### src/rtl/gonso_sequencer.sv
// Playback sequencer: walks SRAM port 1 from w_first to w_last, w_count times,
// streaming each byte on a valid/ready interface with a programmable inter-word gap.
module gonso_sequencer #(
   parameter int ASIZE = 32,
   parameter int PSIZE = 32
) (
   input  logic             clk,
   input  logic             reset,
   input  logic             start,
   input  logic             abort,
   input  logic [ASIZE-1:0] w_first,
   input  logic [ASIZE-1:0] w_last,
   input  logic [3:0]       w_count,
   input  logic [PSIZE-1:0] prescale,
   output logic             progress,
   output logic             done,
   output logic             cs_n,
   output logic [ASIZE-1:0] addr,
   input  logic [7:0]       rdata,
   output logic             out_valid,
   output logic [7:0]       out_data,
   input  logic             out_ready
);

   localparam logic [2:0] S_IDLE    = 3'd0;
   localparam logic [2:0] S_READ    = 3'd1;
   localparam logic [2:0] S_WAIT    = 3'd2;
   localparam logic [2:0] S_PRESENT = 3'd3;
   localparam logic [2:0] S_GAP     = 3'd4;

   logic [2:0]       state_q, state_d;
   logic [ASIZE-1:0] idx_q, idx_d;
   logic [ASIZE-1:0] first_q, first_d;
   logic [ASIZE-1:0] last_q, last_d;
   logic [3:0]       pass_q, pass_d;
   logic [3:0]       count_q, count_d;
   logic [PSIZE-1:0] prescale_q, prescale_d;
   logic [PSIZE-1:0] gap_q, gap_d;
   logic             done_q, done_d;
   logic             progress_q;
   logic             cs_n_q;
   logic [ASIZE-1:0] addr_q;
   logic             out_valid_q;
   logic [7:0]       out_data_q;

   always_comb begin
      // NOTE: every signal written here gets a default first, so no latch is inferred.
      state_d    = state_q;
      idx_d      = idx_q;
      pass_d     = pass_q;
      gap_d      = gap_q;
      first_d    = first_q;
      last_d     = last_q;
      count_d    = count_q;
      prescale_d = prescale_q;
      done_d     = 1'b0;

      case (state_q)
         S_IDLE: begin
            if (start) begin
               if (w_count != 4'd0) begin
                  first_d    = w_first;
                  last_d     = w_last;
                  count_d    = w_count;
                  prescale_d = prescale;
                  idx_d      = w_first;
                  pass_d     = 4'd1;
                  state_d    = S_READ;
               end else begin
                  done_d = 1'b1;
               end
            end
         end
         S_READ:  state_d = S_WAIT;
         S_WAIT:  state_d = S_PRESENT;
         S_PRESENT: begin
            if (out_ready) begin
               if (idx_q == last_q && pass_q >= count_q) begin
                  state_d = S_IDLE;
                  done_d  = 1'b1;
               end else begin
                  // Index arithmetic is modulo 2^ASIZE, so a reversed range wraps through 0.
                  if (idx_q != last_q) begin
                     idx_d = idx_q + ASIZE'(1);
                  end else begin
                     idx_d  = first_q;
                     pass_d = pass_q + 4'd1;
                  end
                  if (prescale_q != '0) begin
                     state_d = S_GAP;
                     gap_d   = prescale_q;
                  end else begin
                     state_d = S_READ;
                  end
               end
            end
         end
         S_GAP: begin
            gap_d = gap_q - PSIZE'(1);
            if (gap_q <= PSIZE'(1)) state_d = S_READ;
         end
         default: state_d = S_IDLE;
      endcase

      if (abort) begin
         state_d = S_IDLE;
         done_d  = 1'b0;
      end
   end

   always_ff @(posedge clk) begin
      // NOTE: state is updated with non-blocking assignments so every register samples pre-edge values.
      if (reset) begin
         state_q     <= S_IDLE;
         idx_q       <= '0;
         first_q     <= '0;
         last_q      <= '0;
         pass_q      <= '0;
         count_q     <= '0;
         prescale_q  <= '0;
         gap_q       <= '0;
         done_q      <= 1'b0;
         progress_q  <= 1'b0;
         cs_n_q      <= 1'b1;
         addr_q      <= '0;
         out_valid_q <= 1'b0;
         out_data_q  <= '0;
      end else begin
         state_q     <= state_d;
         idx_q       <= idx_d;
         first_q     <= first_d;
         last_q      <= last_d;
         pass_q      <= pass_d;
         count_q     <= count_d;
         prescale_q  <= prescale_d;
         gap_q       <= gap_d;
         done_q      <= done_d;
         // Outputs are decoded from the next state so they are registered yet aligned with it.
         progress_q  <= (state_d != S_IDLE);
         cs_n_q      <= (state_d != S_READ);
         out_valid_q <= (state_d == S_PRESENT);
         if (state_d == S_READ) addr_q <= idx_d;
         if (state_q == S_WAIT) out_data_q <= rdata;
      end
   end

   assign progress  = progress_q;
   assign done      = done_q;
   assign cs_n      = cs_n_q;
   assign addr      = addr_q;
   assign out_valid = out_valid_q;
   assign out_data  = out_data_q;

endmodule

### config.mk
export PLATFORM = ihp-sg13g2
export DESIGN_NAME = gonso_sequencer
export DESIGN_NICKNAME = d
export VERILOG_FILES = /design/src/rtl/gonso_sequencer.sv
export SDC_FILE = /design/constraint.sdc
export NUM_CORES = 1
export LEC_CHECK = 0
export ABC_AREA = 1
export BUFFER_PORTS_ARGS = -buffer_cell sg13g2_buf_2
export CAP_MARGIN = 30
export CELL_PAD_IN_SITES_DETAIL_PLACEMENT = 0
export CELL_PAD_IN_SITES_GLOBAL_PLACEMENT = 1
export CORE_UTILIZATION = 49
export CTS_CLUSTER_SIZE = 6
export DETAILED_ROUTE_END_ITERATION = 10
export GPL_TIMING_DRIVEN = 0
export PLACE_DENSITY = 0.88
export SLEW_MARGIN = 10
export SYNTH_ARGS = -nofsm -noshare
export SYNTH_HDL_FRONTEND = slang
export SYNTH_SLANG_ARGS = --single-unit
### constraint.sdc
create_clock -name clk -period 4.25 [get_ports clk]
set_clock_uncertainty 0.15 [all_clocks]
set_input_delay 0.6375 -clock clk [delete_from_list [all_inputs] [get_ports clk]]
set_output_delay 0.6375 -clock clk [all_outputs]
set_load 0.05 [all_outputs]
==> out/metrics.cfg, run 1 <==
[status]
outcome=finished, final reports clean

[clock_tree]
cts_setup_buffers=0
ctsLongestPathBuffers=3
clock_transition_at_the_registers_of_the_reported_paths_ps=20
clockRootBuffer=sg13g2_buf_8
cts_sinks=215
h_tree_levels=3
number_of_resized_instances_in_the_post_cts_repair_step=0
numCtsBuffers=45
tritoncts=done
cts_hold_buffers=0
worst_skew_pair.late_latency_ps=310

[critical_path]
critical-path-slowest-cell=sg13g2_buf_1
start_kind=flop
regToRegStartpoint=gap_q[0]
reg2regPathDepth=29
crit_path_start=gap_q[0]
critical_path_arrival_ps=3510
crit_required_ps=4280
cp-end-kind=flop
timing.critical_path.to=addr[29]
critical_path_peak_fanout=8
critical-path-max-stage-delay_ps=250
timing.setup.critical_path_class=reg -> reg
setup.reg_to_reg.worst_slack_ps=770
r2r_end=addr[29]

[timing]
finalSetupViolations=0
fanout_violations=0
fin_crit_ps=3480
timing.final.hold_violations=0
finalCritPeriodShare=0.819
max_clk_rate_ghz=0.287
max_slew_margin=0.801
worst-slew-pin-transition_ps=500
worst_hold_check_slack_ps=141
timing.setup.tns_ps=0
final-max-slew-violation-count=0
rsz_0062_raised_after_global_routing=no

[synth]
seq_area_frac_synth=0.523
ys_ff_latch=215
synthMuxAreaShare=0
simple_gate_fraction_of_synth_area=0.151
yosys-top-cells-area=sg13g2_dfrbpq_1, sg13g2_a21oi_1, sg13g2_o21ai_1
synth.most_common_cell=sg13g2_a21oi_1
syn-instance-count=1333
syn-cell-area_um2=20100
most_used_flip_flop_cell_after_synthesis=sg13g2_dfrbpq_1
yosys.area.top_type=sg13g2_dfrbpq_1
synth.cells.most_frequent=sg13g2_a21oi_1, sg13g2_dfrbpq_1, sg13g2_o21ai_1
synth.avg_cell_area_um2=15.1
synth_cell_types=32
yosysWarnings=1
yosys.area_share.xor_xnor=0.0209
combinational_family_with_the_most_area_after_synthesis=compound AO/OA/AOI/OAI gates
synth_compound_gate_area_share=0.222
netlist.area_leader.share=0.523

[grt]
grt_pass1_wl_mm=81.0
grt_max_degree=9
global_route_total_usage_across_every_layer=0.126
antenna_found_initial=0
via_count_of_the_first_global_routing_pass=10854
grt-ovfl-total=0

[drt]
drt_pre_antenna_iters=5
via_count_normalized_by_instance_count=5.97
detailroute.wirelength.metal4_mm=3.86
metal2_length_mm=28.5
routed_wirelength_mm=54.5
vias=10955
wl_per_cell_um=29.7
antenna_violating_nets_post_route=0
initialDrtViolationCount=726
wl_metal3_mm=22.1
remaining_drc_errors=0

[die]
dieWidth_um=238
die_y_um=238
rows=53
num_io_pins=157
floorplan.initialDensity=0.498
core_um2=40500
n_tap_cell=0
floorplan.die_area_um2=56500

[pwr]
worst_case_vdd_ir_drop_v=0.00529
total_power_uw=5610
power_per_cell_area_nw_per_um2=218
leakagePower_uw=1.07

[place]
buffer_ports.inserted=155
detailedPlacementHpwl_mm=44.8
finalWeightedCongestion=0.537

[run]
max-cap-violations=0

[final_layout]
seqCellArea_um2=10500
area_growth_syn_to_layout_pct=27.7
layout-drive-gt1-share=0.128
num-fill-cells=2133
insertedDiodeCount=0
fin_nets=1944
area_of_the_multi_input_gates_um2=7940
post-route-util=0.636

[worst_hold_path]
min_path_type=reg -> reg
min_delay_startpoint=addr[14]

## cell families after synthesis
kind of cell              Yosys count
other                               1
buffers and inverters             259
AOI/OAI and AO/OA                 471
xor gates and xnor gates           29
DFF                               215
and+or+nand+nor                   358
## layout make-up
cell class / count / share of cell area
flip-flops and latches: 215 / 0.409
repair buffers: 237 / 0.0778
clock inverters: 1 / 0.000212
clock buffers: 49 / 0.0788
multi-input cells: 858 / 0.309
plain buffers: 93 / 0.0294
tie cells: 215 / 0.0606
inverters: 166 / 0.0354
## registers in the layout (all words and copies together), names as in the netlist, 3 cells and up
signal,cells
addr,32
first_q,32
gap_q,32
idx_q,32
last_q,32
prescale_q,32
out_data,8
count_q,4
pass_q,4
state_q,3
## per-layer routing
metal | vias to the layer above | GRT usage | part of all wire
Metal1 | 5484 | - | -
Metal2 | 5000 | 0.330 | 0.52
Metal3 | 467 | 0.183 | 0.41
Metal4 | 4 | 0.00792 | 0.071
Metal5 | - | 0 | 0.00039
## layout by cell type, fill, tap and decap left out
| master | n |
|---|---|
| sg13g2_nor3_1 | 15 |
| sg13g2_o21ai_1 | 170 |
| sg13g2_nor2_2 | 5 |
| sg13g2_buf_2 | 158 |
| sg13g2_a21oi_1 | 244 |
| sg13g2_nor2_1 | 115 |
| sg13g2_or3_1 | 1 |
| sg13g2_nor4_1 | 16 |
| sg13g2_nand2_2 | 6 |
| sg13g2_nand3b_1 | 3 |
| sg13g2_xnor2_1 | 29 |
| sg13g2_tiehi | 215 |
| sg13g2_dfrbpq_1 | 215 |
| sg13g2_nor2b_2 | 1 |
| sg13g2_buf_16 | 40 |
| sg13g2_nand2_1 | 72 |
| sg13g2_a21o_1 | 8 |
| sg13g2_a22oi_1 | 28 |
| sg13g2_or2_1 | 1 |
| sg13g2_nand4_1 | 19 |
| sg13g2_nand2b_2 | 1 |
| sg13g2_inv_2 | 1 |
| sg13g2_nor3_2 | 5 |
| sg13g2_inv_4 | 1 |
| sg13g2_nand3_1 | 33 |
| sg13g2_buf_4 | 6 |
| sg13g2_buf_8 | 11 |
| sg13g2_nor2b_1 | 38 |
| sg13g2_a221oi_1 | 21 |
| sg13g2_inv_1 | 165 |
| sg13g2_buf_1 | 164 |
| sg13g2_nand2b_1 | 17 |
| sg13g2_and2_1 | 10 |
## worst max-delay path: cells and delay by family, from the launching register on
family	cells	cell delay [ps]
buf+inv	8	1070
flops	1	220
compound gates	1	100
simple gates	20	1830
## power by group
part           total, uW  switching [uW]  internal [uW]
clock network       2200             686           1520
registers           2940            55.6           2890
logic                467             310            157
## how the worst min path moves through the flow
stage | end | slack (ps) | depth (start not counted)
after detailed placement | addr[14] | 130 | 2
after global routing | first_q[5] | 160 | 2
after CTS | addr[14] | 140 | 2
final | addr[14] | 140 | 2
after global placement | addr[14] | 130 | 2
after floorplan | count_q[0] | 120 | 2
## stage by stage
step	setup WS (ps)	instance area, um^2	std cells
floorplan	1840	21700	1547
global placement	1280	23100	1702
detailed placement	822	23700	1784
CTS	789	25700	1834
global route	489	25700	1834
finish	769	25700	1834
No activity file was read; power rests on OpenSTA's default activity.
==> run 2: changes to the inputs <==
- CORE_UTILIZATION: 49 -> 46
- PLACE_DENSITY: 0.88 -> 0.84
- clock period: 4.25 -> 3.65 ns (I/O delays scaled with it)
==> out/metrics.cfg, run 2 (same netlist as run 1, synthesis figures left out) <==
[final_layout]
mostFrequentLayoutCell=sg13g2_a21oi_1  ; unchanged
area_of_the_multi_input_gates_um2=7950  ; was 7940 um^2
layout_common_cells=sg13g2_a21oi_1, sg13g2_dfrbpq_1, sg13g2_tiehi  ; unchanged
num-fill-cells=2341  ; was 2133
area_growth_syn_to_layout_pct=27.8  ; was 27.7%
fin_nets=1944  ; unchanged
insertedDiodeCount=0  ; unchanged
seqCellArea_um2=10500  ; unchanged
layout-drive-gt1-share=0.131  ; was 0.128

[drt]
via_count_normalized_by_instance_count=5.98  ; was 5.97
routed_wirelength_mm=55.8  ; was 54.5 mm
drt_pre_antenna_iters=5  ; unchanged
initialDrtViolationCount=744  ; was 726
antenna_violating_nets_post_route=0  ; unchanged
vias=10963  ; was 10955
remaining_drc_errors=0  ; unchanged
wl_per_cell_um=30.4  ; was 29.7 um

[die]
core_um2=42600  ; was 40500 um^2
floorplan.initialDensity=0.473  ; was 0.498
rows=54  ; was 53
floorplan.die_area_um2=59700  ; was 56500 um^2
num_io_pins=157  ; unchanged
n_tap_cell=0  ; unchanged
die_y_um=244  ; was 238 um
dieWidth_um=244  ; was 238 um

[critical_path]
reg2regPathDepth=26  ; was 29
critical-path-top-delay-family=buffers and inverters  ; was simple AND/OR/NAND/NOR gates
r2r_end=addr[17]  ; was addr[29]
crit_buf_inv=12  ; was 8
critical_path_arrival_ps=3400  ; was 3510 ps
crit_path_start=idx_q[27]  ; was gap_q[0]
cp-end-kind=flop  ; unchanged
timing.critical_path.to=addr[17]  ; was addr[29]
setup.reg_to_reg.worst_slack_ps=280  ; was 770 ps
critical-path-max-stage-delay_ps=200  ; was 250 ps
timing.setup.critical_path_class=reg -> reg  ; unchanged
crit_cells=26  ; was 29
cpMostUsedCell=sg13g2_buf_1
crit_required_ps=3670  ; was 4280 ps
critical_path_peak_fanout=8  ; unchanged
start_kind=flop  ; unchanged
critical-path-slowest-cell=sg13g2_buf_1  ; unchanged
regToRegStartpoint=idx_q[27]  ; was gap_q[0]

[pwr]
worst_case_vdd_ir_drop_v=0.00601  ; was 0.00529 V
leakagePower_uw=1.19  ; was 1.07 uW
power_per_cell_area_nw_per_um2=254  ; was 218 nW/um^2

[clock_tree]
cts_setup_buffers=0  ; unchanged
tritoncts=done  ; unchanged
clock_transition_at_the_registers_of_the_reported_paths_ps=20  ; about the same
h_tree_levels=3  ; unchanged
worst_skew_pair.late_latency_ps=310  ; about the same
ctsLongestPathBuffers=3  ; unchanged
cts_hold_buffers=0  ; unchanged
clockRootBuffer=sg13g2_buf_8  ; unchanged
numCtsBuffers=45  ; unchanged
cts_sinks=215  ; unchanged
number_of_resized_instances_in_the_post_cts_repair_step=0  ; unchanged

[place]
buffer_ports.inserted=155  ; unchanged
finalWeightedCongestion=0.526  ; was 0.537
detailedPlacementHpwl_mm=45.7  ; was 44.8 mm

[timing]
max_slew_margin=0.813  ; was 0.801
finalSetupViolations=0  ; unchanged
timing.setup.tns_ps=0  ; unchanged
final-max-slew-violation-count=0  ; unchanged
timing.final.hold_violations=0  ; unchanged
fanout_violations=0  ; unchanged
worst_hold_check_slack_ps=134  ; was 141 ps
fin_crit_ps=3370  ; was 3480 ps
rsz_0062_raised_after_global_routing=no  ; unchanged
max_clk_rate_ghz=0.297  ; was 0.287 GHz
finalCritPeriodShare=0.923  ; was 0.819
worst-slew-pin-transition_ps=469  ; was 500 ps

[run]
max-cap-violations=0  ; unchanged

[grt]
grt_max_degree=9  ; unchanged
grt-ovfl-total=0  ; unchanged
grt_pass1_wl_mm=81.9  ; was 81.0 mm
antenna_found_initial=1  ; was 0
global_route_total_usage_across_every_layer=0.123  ; was 0.126
via_count_of_the_first_global_routing_pass=10823  ; was 10854

[status]
outcome=finished, final reports clean  ; unchanged

[worst_hold_path]
min_path_type=reg -> reg  ; unchanged

[run 2: power breakdown]
| part | internal, uW | switching, uW | total (uW) |
|---|---|---|---|
| sequential | 3360 | 64.0 | 3430 |
| clock | 1760 | 811 | 2580 |
| combinational | 183 | 364 | 548 |
[run 2: metal layers]
metal	track usage	routed length, um
Metal4	0.00387	3260
Metal2	0.318	29400
Metal5	0	46
Metal3	0.183	23100
[run 2: worst min path at each step]
stage | from | endpoint | slack (ps) | cells past startpoint
floorplan | count_q[0] | count_q[0] | 120 | 2
global placement | addr[14] | addr[14] | 130 | 2
detailed placement | addr[14] | addr[14] | 130 | 2
CTS | addr[14] | addr[14] | 140 | 2
global route | addr[10] | addr[10] | 160 | 2
finish | addr[14] | addr[14] | 130 | 2
[run 2: cell type report]
type / instances / share of cell area
buffer: 93 / 0.0294
sequential: 215 / 0.409
tie: 215 / 0.0606
inverter: 166 / 0.0354
timing repair buffer: 237 / 0.0780
multi-input combinational: 858 / 0.309
clock buffer: 49 / 0.0787
clock inverter: 1 / 0.000211
[run 2: tightest hold or removal path: cells and delay by family, from the launching register on]
family	cells	cell delay [ps]
flip-flops	1	170
AO/OA/AOI/OAI	1	50
buffers and inverters	1	30
[run 2: stage by stage]
| stage | worst slack (ps) | instance area, um^2 | util | instances | total power, uW |
|---|---|---|---|---|---|
| after CTS | 121 | 25700 | 0.604 | 1834 | 6540 |
| after floorplan | 1240 | 21700 | - | 1547 | 3750 |
| after global placement | 609 | 23100 | 0.542 | 1702 | 3950 |
| final | 279 | 25700 | 0.604 | 1834 | 6550 |
| after global routing | 9.94 | 25700 | 0.604 | 1834 | 6710 |
| after detailed placement | 133 | 23700 | 0.556 | 1784 | 3990 |
==> run 3: changes to the inputs <==
- REMOVE_ABC_BUFFERS: unset -> 1
- SLEW_MARGIN: 10 -> unset
==> out/metrics.cfg, run 3 (same netlist as run 1, synthesis figures left out) <==
[die]
n_tap_cell=0  ; unchanged
die_y_um=244  ; unchanged
floorplan.die_area_um2=59700  ; unchanged
floorplan.initialDensity=0.473  ; unchanged
rows=54  ; unchanged
num_io_pins=157  ; unchanged
core_um2=42600  ; unchanged
dieWidth_um=244  ; unchanged

[worst_hold_path]
min_path_type=reg -> reg  ; unchanged
min_delay_startpoint=addr[10]  ; was addr[14]
worst_hold_path.num_cells=2  ; unchanged
worstHoldEndpoint=addr[10]  ; was addr[14]

[final_layout]
mostFrequentLayoutCell=sg13g2_a21oi_1  ; unchanged
insertedDiodeCount=0  ; unchanged
layout_common_cells=sg13g2_a21oi_1, sg13g2_dfrbpq_1, sg13g2_tiehi  ; unchanged
fin_nets=1902  ; was 1944
post-route-util=0.595  ; was 0.604
layout-drive-gt1-share=0.131  ; about the same
area_growth_syn_to_layout_pct=26.0  ; was 27.8%
post-route-cell-area_um2=25400  ; was 25700 um^2

[critical_path]
timing.setup.critical_path_class=reg -> reg  ; unchanged
crit_required_ps=3680  ; was 3670 ps
cp_cell_sequence=xnor2_1 > nand4_1 > nor4_2 > nand2_2 > buf_2 > inv_1 > buf_2 > nand2_1 > nand2_1 > buf_2 > nor2_2 > buf_2 > nand2_1 > nand3_1 > nand2_2 > nor2_2 > buf_1 > inv_4 > buf_1 > a21oi_1 > a21oi_1 > nor2_1
start_kind=flop  ; unchanged
setup.reg_to_reg.worst_slack_ps=310  ; was 280 ps
reg2regPathDepth=22  ; was 26
critical-path-slowest-cell=sg13g2_dfrbpq_1  ; was sg13g2_buf_1
r2r_end=addr[23]  ; was addr[17]
regToRegStartpoint=idx_q[5]  ; was idx_q[27]
critical_path_peak_fanout=8  ; unchanged
cp-end-kind=flop  ; unchanged
cpMostUsedCell=sg13g2_buf_2  ; was sg13g2_buf_1
critical_path_arrival_ps=3360  ; was 3400 ps
critical-path-max-stage-delay_ps=240  ; was 200 ps

[place]
detailedPlacementHpwl_mm=37.9  ; was 45.7 mm
dp_slack_ps=-294  ; was 133 ps
place_area_um2=23300  ; was 23700 um^2
finalWeightedCongestion=0.514  ; was 0.526
buffer_ports.inserted=156  ; was 155

[drt]
wl_per_cell_um=26.7  ; was 30.4 um
routed_wirelength_mm=47.9  ; was 55.8 mm
drt_pre_antenna_iters=5  ; unchanged
via_count_normalized_by_instance_count=5.74  ; was 5.98
initialDrtViolationCount=692  ; was 744
remaining_drc_errors=0  ; unchanged
antenna_violating_nets_post_route=0  ; unchanged
vias=10286  ; was 10963

[grt]
grt_use_metal2=0.268  ; was 0.318
grt-ovfl-total=0  ; unchanged
grt_util_metal4=0.000877  ; was 0.00387
global_route.peak_usage_layer=Metal2  ; unchanged
antenna_found_initial=0  ; was 1
grt_pass1_wl_mm=72.9  ; was 81.9 mm
grtUsagemetal3=0.165  ; was 0.183
via_count_of_the_first_global_routing_pass=10537  ; was 10823
grt_max_degree=9  ; unchanged
global_route_total_usage_across_every_layer=0.106  ; was 0.123

[clock_tree]
h_tree_levels=3  ; unchanged
numCtsBuffers=45  ; unchanged
cts_hold_buffers=0  ; unchanged
cts_setup_buffers=0  ; unchanged
clockRootBuffer=sg13g2_buf_8  ; unchanged
worst_skew_pair.late_latency_ps=300  ; was 310 ps
cts_sinks=215  ; unchanged
clock_transition_at_the_registers_of_the_reported_paths_ps=20  ; about the same
ctsLongestPathBuffers=3  ; unchanged
tritoncts=done  ; unchanged

[pwr]
leakagePower_uw=1.21  ; was 1.19 uW
power_per_cell_area_nw_per_um2=256  ; was 254 nW/um^2
worst_case_vdd_ir_drop_v=0.00483  ; was 0.00601 V

[timing]
worst-slew-pin-transition_ps=461  ; was 469 ps
max_slew_margin=0.816  ; was 0.813
finalCritPeriodShare=0.914  ; was 0.923
worst_hold_check_slack_ps=137  ; was 134 ps
max_clk_rate_ghz=0.300  ; was 0.297 GHz
setup_ws_ps=313  ; was 279 ps
timing.setup.tns_ps=0  ; unchanged
final-max-slew-violation-count=0  ; unchanged
fin_crit_ps=3340  ; was 3370 ps
timing.final.hold_violations=0  ; unchanged
finalSetupViolations=0  ; unchanged
fanout_violations=0  ; unchanged
rsz_0062_raised_after_global_routing=no  ; unchanged

[run]
max-cap-violations=0  ; unchanged

[status]
outcome=finished, final reports clean  ; unchanged

==> run 3: cell types whose count changed in the layout (fill, tap and decap cells not counted), moves of 2 or more <==
| cell | change |
|---|---|
| sg13g2_nor2_2 | +2 |
| sg13g2_buf_8 | -2 |
| sg13g2_buf_1 | -33 |
| sg13g2_nor2_1 | -2 |
| sg13g2_buf_4 | -6 |
==> run 3: cell type report <==
type                    instances  area, um^2
inverters                     166         911
clock buffers                  49        2030
fillers                      2342       17200
flip-flops and latches        215       10500
clock inverters                 1        5.44
repair buffers                288        2380
multi-input cells             858        7960
tie cells                     215        1560
==> run 3: worst max-delay path by stage <==
stage,start,endpoint
floorplan,start,pass_q[3]
global placement,start,pass_q[3]
detailed placement,idx_q[0],addr[29]
CTS,idx_q[0],addr[29]
global route,idx_q[5],addr[23]
finish,idx_q[5],addr[23]
==> run 3: per-stage QoR <==
step           cells  total power (uW)
6_report        1792              6500
5_1_grt         1792              6670
4_1_cts         1792              6510
3_5_place_dp    1742              3940
3_3_place_gp    1610              3940
2_1_floorplan   1454              3740
==> run 3: routing by layer <==
| layer | vias up | wire length [um] | part of all wire |
|---|---|---|---|
| Metal1 | 5393 | - | - |
| Metal2 | 4659 | 25500 | 0.53 |
| Metal3 | 234 | 20600 | 0.43 |
| Metal4 | 0 | 1710 | 0.036 |
| Metal5 | - | 0 | 0 |
==> run 3: critical path: cells and delay by family, from the launching register on <==
| kind | cells | cell delay, ps |
|---|---|---|
| buffers and inverters | 8 | 1290 |
| AND/OR/NAND/NOR | 11 | 1160 |
| flip-flops | 1 | 240 |
| XOR/XNOR | 1 | 200 |
| AO/OA/AOI/OAI | 2 | 190 |
==> run 3: timing repair <==
item | 4_1_cts | 5_1_grt
cloned | 0 | 0
gates resized for setup | 5 | 4
endpoints found under the setup margin | 25 | 24
==> run 3: power by group <==
part | internal [uW] | switching (uW) | total, uW
clock network | 1760 | 807 | 2570
registers | 3360 | 62.7 | 3430
logic | 171 | 333 | 504
